===== src/rtl/prime_filter_fifo.sv =====
// Prime filter FIFO: queues candidates flagged prime, drops composites,
// and keeps saturating accept statistics.
module prime_filter_fifo #(
  parameter int DATA_W = 32,
  parameter int DEPTH  = 8,
  parameter int CNT_W  = 16
) (
  input  logic                       clk,
  input  logic                       rst_n,
  input  logic                       clear,
  input  logic                       in_valid,
  output logic                       in_ready,
  input  logic [DATA_W-1:0]          in_n,
  input  logic                       in_is_prime,
  output logic                       out_valid,
  input  logic                       out_ready,
  output logic [DATA_W-1:0]          out_n,
  output logic [CNT_W-1:0]           prime_cnt,
  output logic [CNT_W-1:0]           total_cnt,
  output logic [$clog2(DEPTH):0]     count
);

  localparam int AW = $clog2(DEPTH);
  localparam int CW = AW + 1;

  logic [DATA_W-1:0] mem [DEPTH];
  logic [AW-1:0]     wr_ptr;
  logic [AW-1:0]     rd_ptr;
  logic              accept;
  logic              push;
  logic              pop;

  assign in_ready  = count < CW'(DEPTH);
  assign out_valid = count != '0;
  assign out_n     = mem[rd_ptr];

  assign accept = in_valid & in_ready;
  assign push   = accept & in_is_prime;
  assign pop    = out_valid & out_ready;

  // Storage holds whatever it had; only pointers/count define contents.
  always_ff @(posedge clk) begin
    if (push && !clear) begin
      mem[wr_ptr] <= in_n;
    end
  end

  always_ff @(posedge clk or negedge rst_n) begin
    if (!rst_n) begin
      wr_ptr    <= '0;
      rd_ptr    <= '0;
      count     <= '0;
      prime_cnt <= '0;
      total_cnt <= '0;
    end else if (clear) begin
      wr_ptr    <= '0;
      rd_ptr    <= '0;
      count     <= '0;
      prime_cnt <= '0;
      total_cnt <= '0;
    end else begin
      if (push) begin
        wr_ptr <= wr_ptr + AW'(1);
      end
      if (pop) begin
        rd_ptr <= rd_ptr + AW'(1);
      end
      if (push && !pop) begin
        count <= count + CW'(1);
      end else if (pop && !push) begin
        count <= count - CW'(1);
      end
      if (accept && total_cnt != '1) begin
        total_cnt <= total_cnt + CNT_W'(1);
      end
      if (push && prime_cnt != '1) begin
        prime_cnt <= prime_cnt + CNT_W'(1);
      end
    end
  end

endmodule

===== config.mk =====
export PLATFORM = ihp-sg13g2
export DESIGN_NAME = prime_filter_fifo
export DESIGN_NICKNAME = d
export VERILOG_FILES = /design/src/rtl/prime_filter_fifo.sv
export SDC_FILE = /design/constraint.sdc
export NUM_CORES = 1
export LEC_CHECK = 0
export ABC_AREA = 1
export BUFFER_PORTS_ARGS = -buffer_cell sg13g2_buf_1
export CAP_MARGIN = 0
export CORE_ASPECT_RATIO = 0.75
export CORE_MARGIN = 25
export CORE_UTILIZATION = 59
export DETAILED_ROUTE_END_ITERATION = 16
export HOLD_SLACK_MARGIN = 0.06
export PLACE_DENSITY = 0.82
export SETUP_SLACK_MARGIN = 0.2
export SLEW_MARGIN = 20
export SYNTH_ARGS = -nofsm -noshare
export SYNTH_HDL_FRONTEND = slang
export SYNTH_SLANG_ARGS = --single-unit

===== constraint.sdc =====
create_clock -name clk -period 2.2 [get_ports clk]
set_clock_uncertainty 0.05 [all_clocks]
set_input_delay 0.44 -clock clk [delete_from_list [all_inputs] [get_ports clk]]
set_output_delay 0.44 -clock clk [all_outputs]
set_load 0.01 [all_outputs]

# Yosys cells after proc, flatten, opt, wreduce, memory -nomap -nowiden
# Memories as Yosys holds them, arrays and structs flattened.
# Index checks and enable logic that the tools add are counted.
# W data, S select, Z words.
[word_totals] regBits=42 ram_bits=256 inputBits=38 elab_cells=45 memories=1
[op_classes] addsub=6 n_lt_le_gt_ge=1 eq_ne=2 mux=13 n_bitwise=3 reduce_logical=14
[memory_table] memory="mem" depth=8 width=32 rd=1 rd_ports_with_merged_regs=0 write_ports=1 line_no="26" source="logic [DATA_W-1:0] mem [DEPTH];"
[ops] operator="$mux W16" n=4
[ops] operator="$add A16 B1 Y16 const B" n=2
[ops] operator="$ne A16 B16 Y1 const B" n=2
[ops] operator="$mux W3" n=4
[ops] operator="$mux W4" n=3
[ops] operator="$reduce_bool A2 Y1" n=4
[ops] operator="$add A3 B1 Y3 const B" n=2
[ops] operator="$logic_and A1 B1 Y1" n=5
[ops] operator="$add A4 B1 Y4 const B" n=1
[ops] operator="$lt A4 B4 Y1 const B" n=1
[ops] operator="$reduce_bool A4 Y1" n=1
[ops] operator="$sub A4 B1 Y4 const B" n=1
[ops] operator="$and A1 B1 Y1" n=3
[ops] operator="$logic_not A1 Y1" n=3
[ops] operator="$reduce_bool A3 Y1" n=1
[ops] operator="$mux W1" n=2

# Logic depth before layout (Yosys ltp)
# Gate-level depths: netlist of the first run.
[logic_depth] word_depth=8 mapped_depth=16 ltp_nobuf=14

# Worst setup path before layout of the first run
# OpenSTA, ideal clock, no wires.
[synth_timing] path_type="input -> register" from="in in_valid" to="mem mem[0][0]" setup_ps=130 arrival_ps=1532 required_time_ps=2020 path_slack_ps=488 stages=9 n_path_buf=2 cell_sequence="nor2b_1 nand2_1 nor2_1 inv_1 nor2_1 nand3_1 buf_1 buf_1 o21ai_1"
[synth_between] elab_chain_len=5
[synth_lines] element="start: declaration" line_no="11" source="input logic in_valid,"
[synth_lines] element="$and A1 B1 Y1" line_no="37" source="assign accept = in_valid & in_ready;"
[synth_lines] element="$and A1 B1 Y1" line_no="38" source="assign push = accept & in_is_prime;"
[synth_lines] element="$logic_and A1 B1 Y1" line_no="43" source="if (push && !clear) begin"
[synth_lines] element="$mux W1" line_no="43"
[synth_lines] element="$mux W1 (not written as such)" line_no="44" source="mem[wr_ptr] <= in_n;"
[synth_lines] element="end: declaration" line_no="26"
# Every way passes these cells.

# Worst setup path after layout of the first run
[layout_timing] from="reg total_cnt[0]" to="reg total_cnt[8]"
[layout_between] elab_chain_len=3
[layout_lines] element="start: declaration" line_no="19" source="output logic [CNT_W-1:0] total_cnt,"
[layout_lines] element="start signal: assignment" line_no="74" source="total_cnt <= total_cnt + CNT_W'(1);"
[layout_lines] element="$add A16 B1 Y16 / $ne A16 B16 Y1 (equally long branches)" line_no="74, 73"
[layout_lines] element="$mux W16 / $logic_and A1 B1 Y1 (equally long branches)" line_no="73" source="if (accept && total_cnt != '1) begin"
[layout_lines] element="$mux W16 / $reduce_bool A2 Y1 (equally long branches)"
# Several ways; a longest one is shown, not always the timed one. The select of a mux whose other input is x is not followed.
# A chain may end at the register's enable or synchronous reset.

==> impl_metrics.csv, run 1 <==
group,metric,value,unit
cts,htree_levels,3,
timing,period_needed,1991,ps
cts,clockRootBuffer,"buf_8",
synth,ys_seq_elements,298,
timing,drv_fanout,0,
cts,clock_path_buffers,3,
critical_path,ff2ff_setup_slack,210,ps
critical_path,worst-path-max-fanout,4,
min_path,whs_path_depth,2,
run,drv_cap,0,
floorplan,initial_utilization,0.6087,
timing,fin_crit_sh,0.9050,
critical_path,crit_chain,"nand2_2 -> nor3_2 -> nand4_1 -> buf_1 -> buf_1 -> buf_1 -> buf_1 -> buf_1 -> buf_1 -> buf_1 -> buf_1 -> buf_1 -> buf_1 -> buf_1 -> buf_1 -> nor2_2 -> nor2_1 -> nor3_2 -> nand2_2 -> nand2_2",
floorplan,pin_count,108,
synth,ys_top_cells_by_count,"325 x nand2_1, 298 x dfrbpq_1, 285 x o21ai_1, 101 x buf_1, 96 x inv_1",
min_path,holdPathEnd,"mem[1][8]$_DFFE_PP_",
critical_path,reg2reg_from,"total_cnt[0]$_DFFE_PN0P_",
cells_and_area,drive_gt1_frac,0.08476,
routing,wirelength,52.93,mm
synth,yosysWarnings,1,
critical_path,cp.required,2330,ps
grt,antenna_found_initial,0,
timing,max_slew_margin,0.8569,
grt,grt_pass1_wl,80.75,mm
timing,rsz0062_at_grt,"true",
synth,synth_top_area_share,0.5805,
grt,grt_overflow,0,
routing,num_vias,12190,
cts,cts_hold_buf,0,
cts,cts_tree,"done",
timing,slew_viol_final,0,
synth,ys_seq_area_frac,0.5805,
placed_design,dp_hpwl,38.45,mm
critical_path,crit_buf_inv,12,
critical_path,crit_path_top_delay_cell,"nand4_1",
synth,syn_area_per_cell,16.61,um^2
status,status,"complete, no violations",
critical_path,path_common_cell,"buf_1",
critical_path,crit_path_max_incr_delay,240,ps
power,p_per_area,489.2,nW/um^2
routing,drc_errors,0,
timing,hold_viol_final,0,
cts,cts_made_buffers,47,
floorplan,taps,0,
power,p_leak,846.1,nW
critical_path,start_kind,"flip-flop",
synth,synth_area_leader_cell,"dfrbpq_1",
cts,path_clk_slew,30,ps
floorplan,dieWidth,288.4,um
min_path,hold_path_class,"flip-flop to flip-flop",
synth,ys_types,27,
timing,tightest_slew,358.8,ps
timing,fin_ws,209.0,ps
placed_design,dp_slack,137.0,ps
placed_design,port-buffer-count,107,
synth,synthMostInstantiatedCell,"nand2_1",
critical_path,worstPathArrival,2120,ps
grt,grt_max_degree,9,
placed_design,place.gp.congestion,0.4917,
synth,synthCells,1514,
routing,postRouteAntennaNets,0,
critical_path,crit_type,"flip-flop to flip-flop",
cells_and_area,num-fill-cells,1707,
synth,ys_top_cells_by_area,"dfrbpq_1 58%, o21ai_1 10%, nand2_1 9.4%",
timing,setup_viol,0,
routing,wl_per_cell,25.93,um
cells_and_area,nets,2078,
floorplan,rows,46,
grt,grt.total_usage,0.1009,
min_path,worstHoldStart,"mem[1][8]$_DFFE_PP_",
synth,synth_area,25150,um^2
cells_and_area,regArea,14610,um^2
grt,grt_pass1_vias,11930,
floorplan,die_y,228.8,um
cells_and_area,area_growth,23.61,%
routing,drtIter0Drc,733,
cells_and_area,n_antenna_cell,0,
critical_path,reg2regPathDepth,20,
critical_path,crit_path_end_kind,"flip-flop",
synth,synthFlopType,"dfrbpq_1",
cts,clock_sinks,298,
routing,drt_pre_antenna_iters,5,
cells_and_area,multi_input_area,9264,um^2
critical_path,crit_cells,20,
timing,fmax,502.3,MHz
critical_path,cp_top_family,"buffers and inverters",
power,irDropWorstVdd,29.29,mV
cts,clock_latency,310,ps
routing,via_per_inst,5.973,
floorplan,core_area,41310,um^2
critical_path,r2r_end,"total_cnt[8]$_DFFE_PN0P_",
timing,tns,0,ps
floorplan,die-area,65990,um^2
[worst min-delay path: stages (launching register included)]
cell	delay [ps]
dfrbpq_1	170
nand2_1	40
o21ai_1	40
[worst max path at each step]
stage	startpoint	end
floorplan	in_valid	mem[0][0]$_DFFE_PP_
global placement	in_valid	mem[4][29]$_DFFE_PP_
finish	total_cnt[0]$_DFFE_PN0P_	total_cnt[8]$_DFFE_PN0P_
detailed placement	in_valid	mem[0][0]$_DFFE_PP_
CTS	rd_ptr[0]$_DFFE_PN0P_	out_n[16]
global route	total_cnt[0]$_DFFE_PN0P_	total_cnt[8]$_DFFE_PN0P_
[placed cells by master, fill, tap and decap left out, drive strengths merged]
master	netlist	layout
nand2b	41	41
nor2b	24	24
nand2	350	350
nor4	7	7
a221oi	44	44
xnor2	2	2
a21oi	51	51
tiehi	1	256
a21o	10	10
a22oi	30	30
inv	96	96
nand3b	2	2
mux2	26	26
nor3	34	34
nand3	55	55
o21ai	285	285
or2	1	1
nor2	47	47
nand4	4	4
buf	106	378
dfrbpq	298	298
[kinds of logic after synthesis]
logic type / after synthesis / synth area share
and+or+nand+nor: 565 / 0.1816
AOI/OAI and AO/OA: 420 / 0.1646
DFF: 298 / 0.5805
buffers and inverters: 202 / 0.05310
muxes: 26 / 0.01876
xor gates and xnor gates: 2 / 0.001154
other: 1 / 0.0002886
[flip-flops by register name, summed over array words and instances, names as in the netlist]
signal / count
count: 4
mem: 256
prime_cnt: 16
rd_ptr: 3
total_cnt: 16
wr_ptr: 3
[layout make-up]
cell class / count / area share
clock buffers: 50 / 0.06665
repair buffers: 328 / 0.08825
flip-flops and latches: 298 / 0.4700
tie cells: 256 / 0.05976
multi-input cells: 1013 / 0.2980
inverters: 96 / 0.01733
[per-layer routing]
| layer | vias up | wire length, um | GRT usage |
|---|---|---|---|
| Metal1 | 6158 | - | - |
| Metal2 | 5600 | 27790 | 0.2545 |
| Metal3 | 428 | 22820 | 0.1593 |
| Metal4 | 4 | 2286 | 0.0005238 |
| Metal5 | - | 24 | 0 |
[what timing repair did]
item	in CTS	in global routing
gates resized for setup	42	63
setup buffers	0	40
pin swaps	2	17
setup endpoints to repair	31	65
[stage by stage]
| stage | hold WS (ps) | utilization | cells | power, mW | cell area [um^2] |
|---|---|---|---|---|---|
| floorplan | 215.7 | - | 1769 | 9.771 | 27000 |
| global placement | 225.1 | 0.6862 | 1950 | 10.45 | 28350 |
| detailed placement | 230.8 | 0.6864 | 1951 | 10.54 | 28360 |
| CTS | 238.5 | 0.7393 | 2001 | 15.12 | 30540 |
| global route | 249.9 | 0.7525 | 2041 | 15.71 | 31090 |
| finish | 236.2 | 0.7525 | 2041 | 15.21 | 31090 |
[report_power, final]
part           total, mW  switching, mW  internal (mW)
clock               4.55           1.55           3.00
combinational       2.12           1.24          0.886
sequential          8.54          0.258           8.28
total               15.2           3.04           12.2
No activity file was read; power rests on OpenSTA's default activity.
==> run 2, diff against run 1 <==
- clock period: 2.2 -> 2.21 ns (I/O delays scaled with it)
==> run 2 against run 1 <==
  * Global-route usage barely moved
  * Die area unchanged
  * Cell area rose by 0.67%
  * Via count grew 1.3%
  * Power is 0.65% lower
  * Sequential power fell by 0.5%
  * Clock power hardly changed
  * Hold slack worse by 1.1 ps
  * Sequential share of layout area down 0.32 points
==> impl_metrics.csv, run 2 (same netlist as run 1, synthesis figures left out) <==
group,metric,value,unit
status,status,"complete, no violations",
power,seqPwrFrac,0.563,
routing,wl_metal4,2.668,mm
critical_path,r2r_end,"total_cnt[8]$_DFFE_PN0P_",
power,p_leak,830.8,nW
routing,wirelength,54.04,mm
floorplan,pin_count,108,
timing,fin_ws,188.8,ps
power,switchingPower,3.025,mW
critical_path,worstPathArrival,2150,ps
critical_path,crit_start,"total_cnt[0]$_DFFE_PN0P_",
cts,clock_path_buffers,3,
cells_and_area,nets,2115,
critical_path,worstSetupEndpoint,"total_cnt[8]$_DFFE_PN0P_",
floorplan,dieWidth,288.4,um
timing,max_slew_margin,0.8753,
timing,fmax,494.7,MHz
cells_and_area,num-fill-cells,1735,
critical_path,cp.required,2340,ps
routing,wl_per_cell,26.00,um
floorplan,taps,0,
timing,fin_crit_sh,0.9146,
routing,drt_pre_antenna_iters,4,
cts,path_clk_slew,30,ps
routing,drtIter0Drc,787,
cts,clock_sinks,298,
grt,grt_pass1_vias,12000,
critical_path,reg2reg_from,"total_cnt[0]$_DFFE_PN0P_",
critical_path,reg2regPathDepth,21,
cts,htree_levels,3,
cells_and_area,drive_gt1_frac,0.08037,
floorplan,initial_utilization,0.6087,
critical_path,crit_path_end_kind,"flip-flop",
grt,grt.total_usage,0.1010,
routing,num_vias,12350,
timing,period_needed,2021,ps
floorplan,rows,46,
timing,tns,0,ps
timing,hold_viol_final,0,
placed_design,dp_slack,147.9,ps
placed_design,place.gp.congestion,0.4934,
cells_and_area,final_common_cell,"nand2_1",
cells_and_area,top_regs,"mem (256), prime_cnt (16), total_cnt (16)",
critical_path,start_kind,"flip-flop",
routing,metal2_length,27.90,mm
cells_and_area,area_growth,24.44,%
floorplan,die-area,65990,um^2
timing,setup_viol,0,
critical_path,worst-path-max-fanout,3,
cells_and_area,largest_register_ffs,256,
cts,cts_made_buffers,47,
cts,clockRootBuffer,"buf_8",
cells_and_area,regMostFlops,"mem",
power,switching_share,0.2002,
critical_path,crit_path_top_delay_cell,"dfrbpq_2",
run,drv_cap,0,
cts,cts_tree,"done",
critical_path,path_common_cell,"buf_1",
floorplan,die_y,228.8,um
power,clkPwrFrac,0.301,
power,irDropWorstVdd,6.782,mV
grt,antenna_found_initial,0,
timing,rsz0062_at_grt,"true",
critical_path,crit_chain,"nand2_2 -> nor3_2 -> nand4_1 -> buf_1 -> buf_1 -> buf_1 -> buf_1 -> buf_1 -> buf_1 -> buf_1 -> buf_1 -> buf_1 -> buf_1 -> buf_1 -> buf_1 -> buf_1 -> nor2_2 -> nor2_1 -> nor3_2 -> nand2_2 -> nand2_2",
timing,slew_viol_final,0,
cts,clock_latency,300,ps
placed_design,dp_hpwl,38.59,mm
power,p_comb_frac,0.137,
grt,grt_pass1_wl,81.05,mm
floorplan,core_area,41310,um^2
timing,drv_fanout,0,
cells_and_area,mostFrequentLayoutCells,"322 x nand2_1, 303 x buf_1, 292 x dfrbpq_1, 285 x o21ai_1, 256 x tiehi",
critical_path,ff2ff_setup_slack,190,ps
placed_design,port-buffer-count,107,
routing,postRouteAntennaNets,0,
cells_and_area,n_antenna_cell,0,
routing,metal3_length,23.46,mm
critical_path,crit_type,"flip-flop to flip-flop",
routing,drc_errors,0,
cts,cts_hold_buf,0,
routing,via_per_inst,5.942,
power,p_per_area,482.8,nW/um^2
grt,grt_overflow,0,
critical_path,crit_path_max_incr_delay,200,ps
min_path,hold_path_class,"flip-flop to flip-flop",
power,internal-power,12.08,mW
grt,grt_max_degree,9,
timing,tightest_slew,312.7,ps
[run 2: layout make-up]
cell class	count	area [um^2]	share of cell area
clock buffers	50	2072	0.06621
inverters	96	544.3	0.01739
multi-input cells	1013	9259	0.2959
flip-flops and latches	298	14610	0.4668
tie cells	256	1858	0.05937
repair buffers	365	2952	0.09433
[run 2: through the flow]
stage | total power [mW] | instances | util | cell area [um^2] | hold WS (ps)
detailed placement | 10.48 | 1953 | 0.6864 | 28360 | 229.0
global placement | 10.39 | 1953 | 0.6864 | 28360 | 224.7
global route | 15.58 | 2078 | 0.7575 | 31290 | 248.6
finish | 15.11 | 2078 | 0.7575 | 31290 | 235.1
floorplan | 9.727 | 1769 | - | 27000 | 215.7
CTS | 15.02 | 2003 | 0.7383 | 30500 | 238.6
[run 2: timing repair]
action / CTS / global route
setup endpoints to repair: 32 / 77
setup buffers: 0 / 75
gates resized for setup: 32 / 62
pin swaps: 0 / 16
[run 2: worst max-delay path: cells and delay by family (launching register included)]
family                 cells  cell delay (ps)
and+or+nand+nor            8              690
buffers and inverters     13              980
DFF                        1              200
[run 2: how the worst min path moves through the flow]
stage	startpoint	end	slack, ps	cells after the start
floorplan	mem[0][13]$_DFFE_PP_	mem[0][13]$_DFFE_PP_	220	2
global placement	mem[1][2]$_DFFE_PP_	mem[1][2]$_DFFE_PP_	220	2
detailed placement	mem[3][1]$_DFFE_PP_	mem[3][1]$_DFFE_PP_	230	2
CTS	mem[4][20]$_DFFE_PP_	mem[4][20]$_DFFE_PP_	240	2
global route	mem[0][20]$_DFFE_PP_	mem[0][20]$_DFFE_PP_	250	2
finish	mem[0][11]$_DFFE_PP_	mem[0][11]$_DFFE_PP_	240	2
[run 2: per-layer routing]
layer / GRT usage / vias to the layer above
Metal3: 0.1646 / 428
Metal4: 0.001048 / 2
Metal2: 0.2478 / 5684
Metal5: 0 / -
Metal1: - / 6234
[run 2: power groups by stage]
stage	registers [mW]	logic, mW	clock network (mW)
global placement	8.53	1.86	0
global route	8.55	2.29	4.74
detailed placement	8.55	1.93	0
CTS	8.50	1.97	4.56
finish	8.50	2.07	4.54
floorplan	8.47	1.26	0
==> run 3, diff against run 2 <==
- CORE_UTILIZATION: 59 -> 35
- PLACE_DENSITY: 0.82 -> unset
==> run 3 against run 2 <==
  * Non-clock buffer count decreased by 51
  * Global-route usage decreased by 3.5 points
  * Combinational power about the same
  * Register-to-register slack improved by 110 ps
  * Largest cell class unchanged
  * Core utilization decreased by 32 points
==> impl_metrics.csv, run 3 (same netlist as run 1, synthesis figures left out) <==
group,metric,value,unit
power,p_leak,2661,nW
timing,fin_crit_sh,0.8648,
cells_and_area,regArea,14610,um^2
timing,fin_ws,298.8,ps
grt,grt_pass1_wl,80.45,mm
timing,fmax,523.2,MHz
cells_and_area,top_regs,"mem (256), prime_cnt (16), total_cnt (16)",
routing,wirelength,52.81,mm
critical_path,reg2reg_from,"prime_cnt[1]$_DFFE_PN0P_",
status,status,"complete, no violations",
min_path,holdPathEnd,"mem[2][17]$_DFFE_PP_",
min_path,whs_path_depth,2,
power,clkPwrFrac,0.318,
cells_and_area,nets,2064,
timing,period_needed,1911,ps
power,seqPwrFrac,0.550,
critical_path,crit_path_end_kind,"flip-flop",
cells_and_area,regMostFlops,"mem",
cts,clockRootBuffer,"buf_16",
timing,max_slew_margin,0.8820,
min_path,hold_path_class,"flip-flop to flip-flop",
cts,path_clk_slew,20,ps
power,irDropWorstVdd,11.29,mV
floorplan,die-area,101400,um^2
power,switchingPower,3.089,mW
timing,slew_viol_final,0,
routing,num_vias,11500,
grt,grt_max_degree,9,
cts,clock_latency,270,ps
cells_and_area,final_common_cell,"nand2_1",
placed_design,place.gp.congestion,0.4683,
floorplan,die_y,282.1,um
routing,wl_per_cell,26.05,um
critical_path,worst-path-max-fanout,8,
grt,grt_overflow,0,
placed_design,dp_hpwl,39.56,mm
timing,tightest_slew,295.9,ps
routing,via_per_inst,5.675,
routing,drc_errors,0,
critical_path,crit_chain,"nand2_2 -> nor2b_2 -> nand2_1 -> nor2b_2 -> nand3_1 -> nor2b_2 -> nand2_2 -> nor2b_2 -> nand3_1 -> nor3_2 -> nand3_1 -> buf_1 -> buf_2 -> nand3_1 -> nand2_1",
timing,tns,0,ps
cells_and_area,fin_area,31040,um^2
routing,postRouteAntennaNets,0,
power,switching_share,0.1997,
placed_design,dp_slack,135.8,ps
cts,clock_sinks,298,
routing,top_layer,"Metal5",
cells_and_area,mostFrequentLayoutCells,"323 x nand2_1, 293 x dfrbpq_1, 285 x o21ai_1, 259 x buf_1, 256 x tiehi",
routing,metal3_length,24.80,mm
floorplan,rows,61,
grt,antenna_found_initial,0,
placed_design,numPlacedInstances,1954,
critical_path,crit_start,"prime_cnt[1]$_DFFE_PN0P_",
critical_path,worstPathArrival,2000,ps
critical_path,reg2regPathDepth,15,
timing,drv_fanout,0,
cells_and_area,num-fill-cells,4316,
run,drv_cap,0,
cells_and_area,drive_gt1_frac,0.07548,
grt,grt_pass1_vias,11860,
routing,drtIter0Drc,430,
floorplan,pin_count,108,
critical_path,ff2ff_setup_slack,300,ps
placed_design,port-buffer-count,107,
cells_and_area,n_antenna_cell,0,
power,p_per_area,498.3,nW/um^2
floorplan,dieWidth,359.5,um
floorplan,taps,0,
cts,clock_path_buffers,3,
critical_path,start_kind,"flip-flop",
routing,drt_pre_antenna_iters,4,
routing,metal2_length,27.26,mm
grt,grt.total_usage,0.06605,
routing,wl_metal4,686,um
critical_path,crit_path_max_incr_delay,210,ps
cells_and_area,area_growth,23.41,%
critical_path,crit_type,"flip-flop to flip-flop",
cells_and_area,fin_cells,2027,
placed_design,place_area,28370,um^2
min_path,worstHoldStart,"mem[2][17]$_DFFE_PP_",
power,internal-power,12.37,mW
floorplan,core_area,71170,um^2
cts,htree_levels,3,
timing,setup_viol,0,
critical_path,crit_path_top_delay_cell,"dfrbpq_1",
critical_path,cp.required,2300,ps
power,p_comb_frac,0.132,
cells_and_area,largest_register_ffs,256,
floorplan,initial_utilization,0.3534,
timing,hold_viol_final,0,
cts,cts_tree,"done",
cts,cts_made_buffers,47,
cells_and_area,multi_input_area,9250,um^2
critical_path,r2r_end,"prime_cnt[4]$_DFFE_PN0P_",
timing,rsz0062_at_grt,"true",
## run 3: cell count changes in the layout (fill, tap and decap cells not counted), sizes merged
cell	change
buf	-51
## run 3: how the worst max path moves through the flow
| stage | end | slack (ps) |
|---|---|---|
| global route | out_n[25] | 160 |
| CTS | out_n[25] | 190 |
| detailed placement | total_cnt[8]$_DFFE_PN0P_ | 140 |
| floorplan | mem[0][0]$_DFFE_PP_ | 500 |
| global placement | total_cnt[11]$_DFFE_PN0P_ | 250 |
| finish | prime_cnt[4]$_DFFE_PN0P_ | 300 |
## run 3: per-layer routing
metal   global-route usage  vias to the layer above
Metal5           0.0002362                        -
Metal2              0.1490                     5209
Metal4           0.0001237                        6
Metal3              0.1173                      142
Metal1                   -                     6147
## run 3: repair_timing
item | in CTS | in global routing
pin swaps | 3 | 12
resized for setup | 22 | 41
endpoints found under the setup margin | 39 | 56
setup buffers | 1 | 22
hold buffers | 0 | 0
## run 3: power groups by stage
stage          logic [mW]  clock network, mW  registers [mW]
2_1_floorplan        1.26                  0            8.47
3_3_place_gp         1.94                  0            8.54
3_5_place_dp         1.98                  0            8.55
4_1_cts              2.00               4.99            8.50
5_1_grt              2.30               5.17            8.55
6_report             2.04               4.92            8.50
## run 3: metrics by stage
| stage | util | total power, mW | hold WS (ps) |
|---|---|---|---|
| 2_1_floorplan | - | 9.727 | 215.7 |
| 3_3_place_gp | 0.3986 | 10.47 | 225.3 |
| 3_5_place_dp | 0.3986 | 10.53 | 229.8 |
| 4_1_cts | 0.4314 | 15.49 | 236.3 |
| 5_1_grt | 0.4361 | 16.03 | 246.1 |
| 6_report | 0.4361 | 15.46 | 234.5 |
## run 3: worst max-delay path: cells and delay by family, from the launching register on
family	cells	cell delay (ps)
and+or+nand+nor	13	1310
buffers and inverters	2	220
DFF	1	210
## run 3: cell type report
class / count / share of cell area
clock buffers: 50 / 0.07307
flip-flops and latches: 298 / 0.4707
inverters: 96 / 0.01725
repair buffers: 314 / 0.08114
tie cells: 256 / 0.05986
multi-input cells: 1013 / 0.2980
